## src/rtl/lm_sm_sequencer.sv

```systemverilog
// Register-list sequencer for LM/SM: walks the set bits of IR[7:0] in ascending order,
// issuing one (register index, memory address) pair per step with consecutive addresses.
module lm_sm_sequencer #(
    parameter int unsigned AW   = 16,
    parameter int unsigned NREG = 8
) (
    input  logic                    clk,
    input  logic                    proc_rst,
    input  logic                    start,
    input  logic [NREG-1:0]         reg_list,
    input  logic [AW-1:0]           base_addr,
    input  logic                    step,
    output logic                    busy,
    output logic                    valid,
    output logic [$clog2(NREG)-1:0] reg_idx,
    output logic [AW-1:0]           mem_addr,
    output logic                    last,
    output logic                    done,
    output logic [3:0]              count
);

    localparam int unsigned IW = $clog2(NREG);

    localparam logic [1:0] StIdle   = 2'd0;
    localparam logic [1:0] StActive = 2'd1;
    localparam logic [1:0] StDone   = 2'd2;

    logic [1:0]      state_q, state_d;
    logic [NREG-1:0] mask_q, mask_d;
    logic [AW-1:0]   addr_q, addr_d;
    logic [3:0]      count_q, count_d;
    logic [IW-1:0]   idx_q, idx_d;
    logic [AW-1:0]   maddr_q, maddr_d;

    logic [NREG-1:0] mask_nxt;
    logic [AW-1:0]   addr_inc;

    function automatic logic [IW-1:0] lowest_idx(input logic [NREG-1:0] m);
        lowest_idx = '0;
        for (int i = NREG - 1; i >= 0; i--) begin
            if (m[i]) lowest_idx = IW'(i);
        end
    endfunction

    // Clearing the lowest set bit: m & (m - 1).
    assign mask_nxt = mask_q & (mask_q - NREG'(1));
    assign addr_inc = addr_q + AW'(1);

    always_comb begin
        state_d = state_q;
        mask_d  = mask_q;
        addr_d  = addr_q;
        count_d = count_q;
        idx_d   = idx_q;
        maddr_d = maddr_q;
        case (state_q)
            StIdle: begin
                if (start) begin
                    mask_d  = reg_list;
                    addr_d  = base_addr;
                    count_d = 4'd0;
                    if (reg_list == '0) begin
                        state_d = StDone;
                    end else begin
                        state_d = StActive;
                        idx_d   = lowest_idx(reg_list);
                        maddr_d = base_addr;
                    end
                end
            end
            StActive: begin
                if (step) begin
                    mask_d  = mask_nxt;
                    addr_d  = addr_inc;
                    count_d = count_q + 4'd1;
                    // Presented pair only advances while transfers remain, so it holds afterwards.
                    if (mask_nxt == '0) begin
                        state_d = StDone;
                    end else begin
                        idx_d   = lowest_idx(mask_nxt);
                        maddr_d = addr_inc;
                    end
                end
            end
            StDone:  state_d = StIdle;
            default: state_d = StIdle;
        endcase
    end

    always_ff @(posedge clk) begin
        if (proc_rst) begin
            state_q <= StIdle;
            mask_q  <= '0;
            addr_q  <= '0;
            count_q <= '0;
            idx_q   <= '0;
            maddr_q <= '0;
        end else begin
            state_q <= state_d;
            mask_q  <= mask_d;
            addr_q  <= addr_d;
            count_q <= count_d;
            idx_q   <= idx_d;
            maddr_q <= maddr_d;
        end
    end

    assign busy     = (state_q == StActive) || (state_q == StDone);
    assign valid    = (state_q == StActive);
    assign last     = (state_q == StActive) && (mask_q != '0) && (mask_nxt == '0);
    assign done     = (state_q == StDone);
    assign reg_idx  = idx_q;
    assign mem_addr = maddr_q;
    assign count    = count_q;

endmodule

```

## config.mk

```make
export PLATFORM = ihp-sg13g2
export DESIGN_NAME = lm_sm_sequencer
export DESIGN_NICKNAME = d
export VERILOG_FILES = /design/src/rtl/lm_sm_sequencer.sv
export SDC_FILE = /design/constraint.sdc
export NUM_CORES = 1
export LEC_CHECK = 0
export ABC_AREA = 1
export BUFFER_PORTS_ARGS = -buffer_cell sg13g2_buf_2
export CAP_MARGIN = 40
export CELL_PAD_IN_SITES_DETAIL_PLACEMENT = 0
export CELL_PAD_IN_SITES_GLOBAL_PLACEMENT = 1
export CORE_AREA = 17 17 145 148
export CTS_CLUSTER_DIAMETER = 120
export DETAILED_ROUTE_END_ITERATION = 12
export DIE_AREA = 0 0 162 165
export HOLD_SLACK_MARGIN = 0.02
export PLACE_DENSITY = 0.57
export SETUP_SLACK_MARGIN = 0.15
export SKIP_LAST_GASP = 1
export SYNTH_ARGS = -nofsm -noshare
export SYNTH_HDL_FRONTEND = slang
export SYNTH_SLANG_ARGS = --single-unit
```

## constraint.sdc

```tcl
create_clock -name clk -period 1.9 [get_ports clk]
set_input_delay 0.57 -clock clk [delete_from_list [all_inputs] [get_ports clk]]
set_output_delay 0.57 -clock clk [all_outputs]
set_load 0.01 [all_outputs]
```

==> impl_metrics.yaml <==
sta:
  postLayoutSetupSlackWorst_ns: -0.0755
  finalMaxSlewViolations: 0
  fin_crit_sh_pct: 104
  layout_min_cycle_time_ns: 1.98
  finalSetupViolCount: 1
  clock_skew_ns: 0.00842
  finalHoldViolCount: 0
  rsz0062_at_grt: "true"
  worst_slew_pin_slew_ns: 0.196
  holdWs_ns: 0.293
  fanout_violations: 0
  max-slew-margin-rel_pct: 92.2
  fmax_ghz: 0.506
  tns_ns: -0.0755
grt:
  grt_usage_pct: 5.73
  grt_start_max_net_pins: 9
  grt_pass1_wl_um: 17000
  grt_remaining_overflow: 0
  grt_pass1_vias: 2693
  antenna_found_initial: 0
drt:
  routed-wl-metal3_um: 4920
  wl_metal2_um: 5880
  first_iter_violations: 139
  firstDrtPassIters: 4
  drcViolationCount: 0
  ant_nets: 0
  drt-vias-per-instance: 5.16
  totalWireLength_um: 11100
  vias: 2698
  wl_per_cell_um: 21.1
  wl_metal4_um: 250
logic_synthesis:
  synth_common_cells: "51 x a21oi_1, 49 x dfrbpq_1, 45 x o21ai_1"
  synth-main-ff-cell: "dfrbpq_1"
  synth.area.top_cells: "dfrbpq_1 50%, a21oi_1 9.7%, o21ai_1 8.5%"
  synth_cell_types: 28
  synth_area_um2: 4790
  syn_inst: 324
  avgSynthCellArea_um2: 14.8
  yosys.cell_count.top_type: "a21oi_1"
  ys_warn_count: 1
  yosysSeqAreaShare_pct: 50.1
  ys_ff_latch: 49
  yosys.area.top_type: "dfrbpq_1"
  synth_top_area_share_pct: 50.1
clocking:
  numCtsBuffers: 9
  htreeDepth: 3
  cts_num_sinks: 49
  cts_buffer_depth: 2
  hold_buffers: 0
  cts-root-buf: "buf_4"
  clkLatencyLatePin_ns: 0.24
  cts_tree: "done"
  cts.reportedPaths.clkPinSlew_ns: 0.06
hold_path:
  min_path_type: "reg -> reg"
critical_path:
  crit_fanout: 2
  end_kind: "flop"
  crit_type: "reg -> reg"
  crit_arrival_ns: 2.09
  critPathRequiredTime_ns: 2.02
  startpoint_type: "flop"
die:
  taps: 0
  row_count: 34
  die_w_um: 162
  dieArea_um2: 26700
  start_util_pct: 29.2
  die_h_um: 165
  coreArea_um2: 16400
  num_io_pins: 55
power:
  power.share.clock_pct: 16.6
  p_sw_uw: 651
  p_leak_uw: 0.627
  power_density_nw_per_um2: 408
  internal-power_uw: 2050
  pwr-share-comb_pct: 23.7
  vdd_drop_max_mv: 3.32
  swShare_pct: 24.1
  seqPwrFrac_pct: 59.7
finish:
  antennaDiodeCount: 0
  multi_input_area_um2: 2180
  nets: 546
  fill_cells: 1118
  area_growth_pct: 37.9
  stdcell_area_um2: 6610
  layout-drive-gt1-share_pct: 20.7
  seq_area_um2: 2410
placed_design:
  port_buffers: 54
  place_ws_ns: 0.0337
  dpl-instance-area_um2: 5790
  gp_congestion: 0.507
  hpwl_um: 8090
run_status:
  failed_checks: "setup timing"
  status: "finished with violations"
flow_run:
  max_cap_viol_count: 0
==> area by class of cell <==
class | count | area share (%)
tie | 49 | 5.38
sequential | 49 | 36.4
clock inverter | 7 | 0.576
clock buffer | 9 | 1.98
inverter | 30 | 2.66
multi-input combinational | 230 | 33.0
timing repair buffer | 149 | 20.0
==> worst max-delay path, stage by stage, from the launching register on <==
cell and delay, ns:
dfrbpq_2 0.20, nor2_2 0.07, nand2_2 0.06, nor2_2 0.07, nand2_2 0.06, nor2_2 0.08
nand2_2 0.06, nand2_2 0.05, nand2b_2 0.06, buf_1 0.07, buf_1 0.06, buf_1 0.08
buf_1 0.07, buf_2 0.07, buf_1 0.07, buf_1 0.06, buf_1 0.06, buf_1 0.06
buf_1 0.06, buf_1 0.06, buf_2 0.07, a21o_1 0.11, a22oi_1 0.13, a21oi_1 0.09
==> final timing paths <==
path	cells after the start	start	slack, ns	to
min	2	reg_idx[2]$_SDFFE_PP0P_	0.29	reg_idx[2]$_SDFFE_PP0P_
max	23	mask_q[0]$_SDFFE_PP0P_	-0.08	reg_idx[1]$_SDFFE_PP0P_
min reg2reg	2	reg_idx[2]$_SDFFE_PP0P_	0.29	reg_idx[2]$_SDFFE_PP0P_
max reg2reg	23	mask_q[0]$_SDFFE_PP0P_	-0.08	reg_idx[1]$_SDFFE_PP0P_
==> timing repair <==
| item | CTS | global route |
|---|---|---|
| pin swaps | 3 | 13 |
| setup buffers | 33 | 29 |
| gates resized for setup | 11 | 29 |
| setup endpoints to repair | 1 | 25 |
==> power groups by stage <==
| stage | registers, uW | logic, uW | clock network [uW] |
|---|---|---|---|
| 6_report | 1610 | 640 | 447 |
| 5_1_grt | 1620 | 715 | 514 |
| 4_1_cts | 1610 | 542 | 471 |
| 3_5_place_dp | 1630 | 481 | 0 |
| 3_3_place_gp | 1630 | 481 | 0 |
| 2_1_floorplan | 1630 | 282 | 0 |
==> per-stage QoR <==
step,std cells,power (uW),utilization (%)
after CTS,494,2630,38.0
after global routing,523,2850,40.3
final,523,2700,40.3
after global placement,445,2110,35.3
after floorplan,372,1910,-
after detailed placement,445,2110,35.3
==> state kept, by name, indices dropped and copies added, names as in the netlist <==
register and flops:
mem_addr 16, reg_idx 3, addr_q 16, count 4, mask_q 8, state_q 2
==> per-layer routing <==
layer | GRT usage (%) | share of wire (%) | vias to the layer above
Metal1 | - | - | 1488
Metal2 | 14.3 | 53 | 1166
Metal3 | 9.26 | 45 | 44
Metal4 | 0 | 2.3 | 0
Metal5 | 0 | 0 | -
==> logic make-up after synthesis <==
family	after synthesis	share of synthesized area (%)
flip-flops	49	50.1
multiplexers	1	0.379
other	1	0.151
AO/OA/AOI/OAI	116	23.1
XOR/XNOR	6	1.82
buffers and inverters	44	5.68
AND/OR/NAND/NOR	107	18.8
==> layout by cell type, fill, tap and decap left out <==
| master | n |
|---|---|
| buf_1 | 81 |
| xnor2_1 | 4 |
| dfrbpq_2 | 4 |
| a21o_1 | 2 |
| or2_2 | 1 |
| nand2_1 | 19 |
| nand3_1 | 8 |
| nor2b_2 | 1 |
| nor3_1 | 5 |
| or2_1 | 2 |
| nor2_1 | 28 |
| o21ai_1 | 45 |
| buf_4 | 9 |
| nand3b_1 | 1 |
| xor2_1 | 2 |
| tiehi | 49 |
| a21oi_1 | 49 |
| nand4_1 | 2 |
| nor2_2 | 7 |
| a22oi_1 | 14 |
| inv_8 | 1 |
| a21oi_2 | 5 |
| nand2_2 | 7 |
| nor3_2 | 4 |
| mux2_1 | 1 |
| nand2b_2 | 1 |
| dfrbpq_1 | 45 |
| buf_2 | 60 |
| inv_1 | 36 |
| buf_8 | 8 |
| and2_1 | 2 |
| nor2b_1 | 11 |
| a221oi_1 | 1 |
| nand2b_1 | 8 |
(Power assumes the default switching activity.)
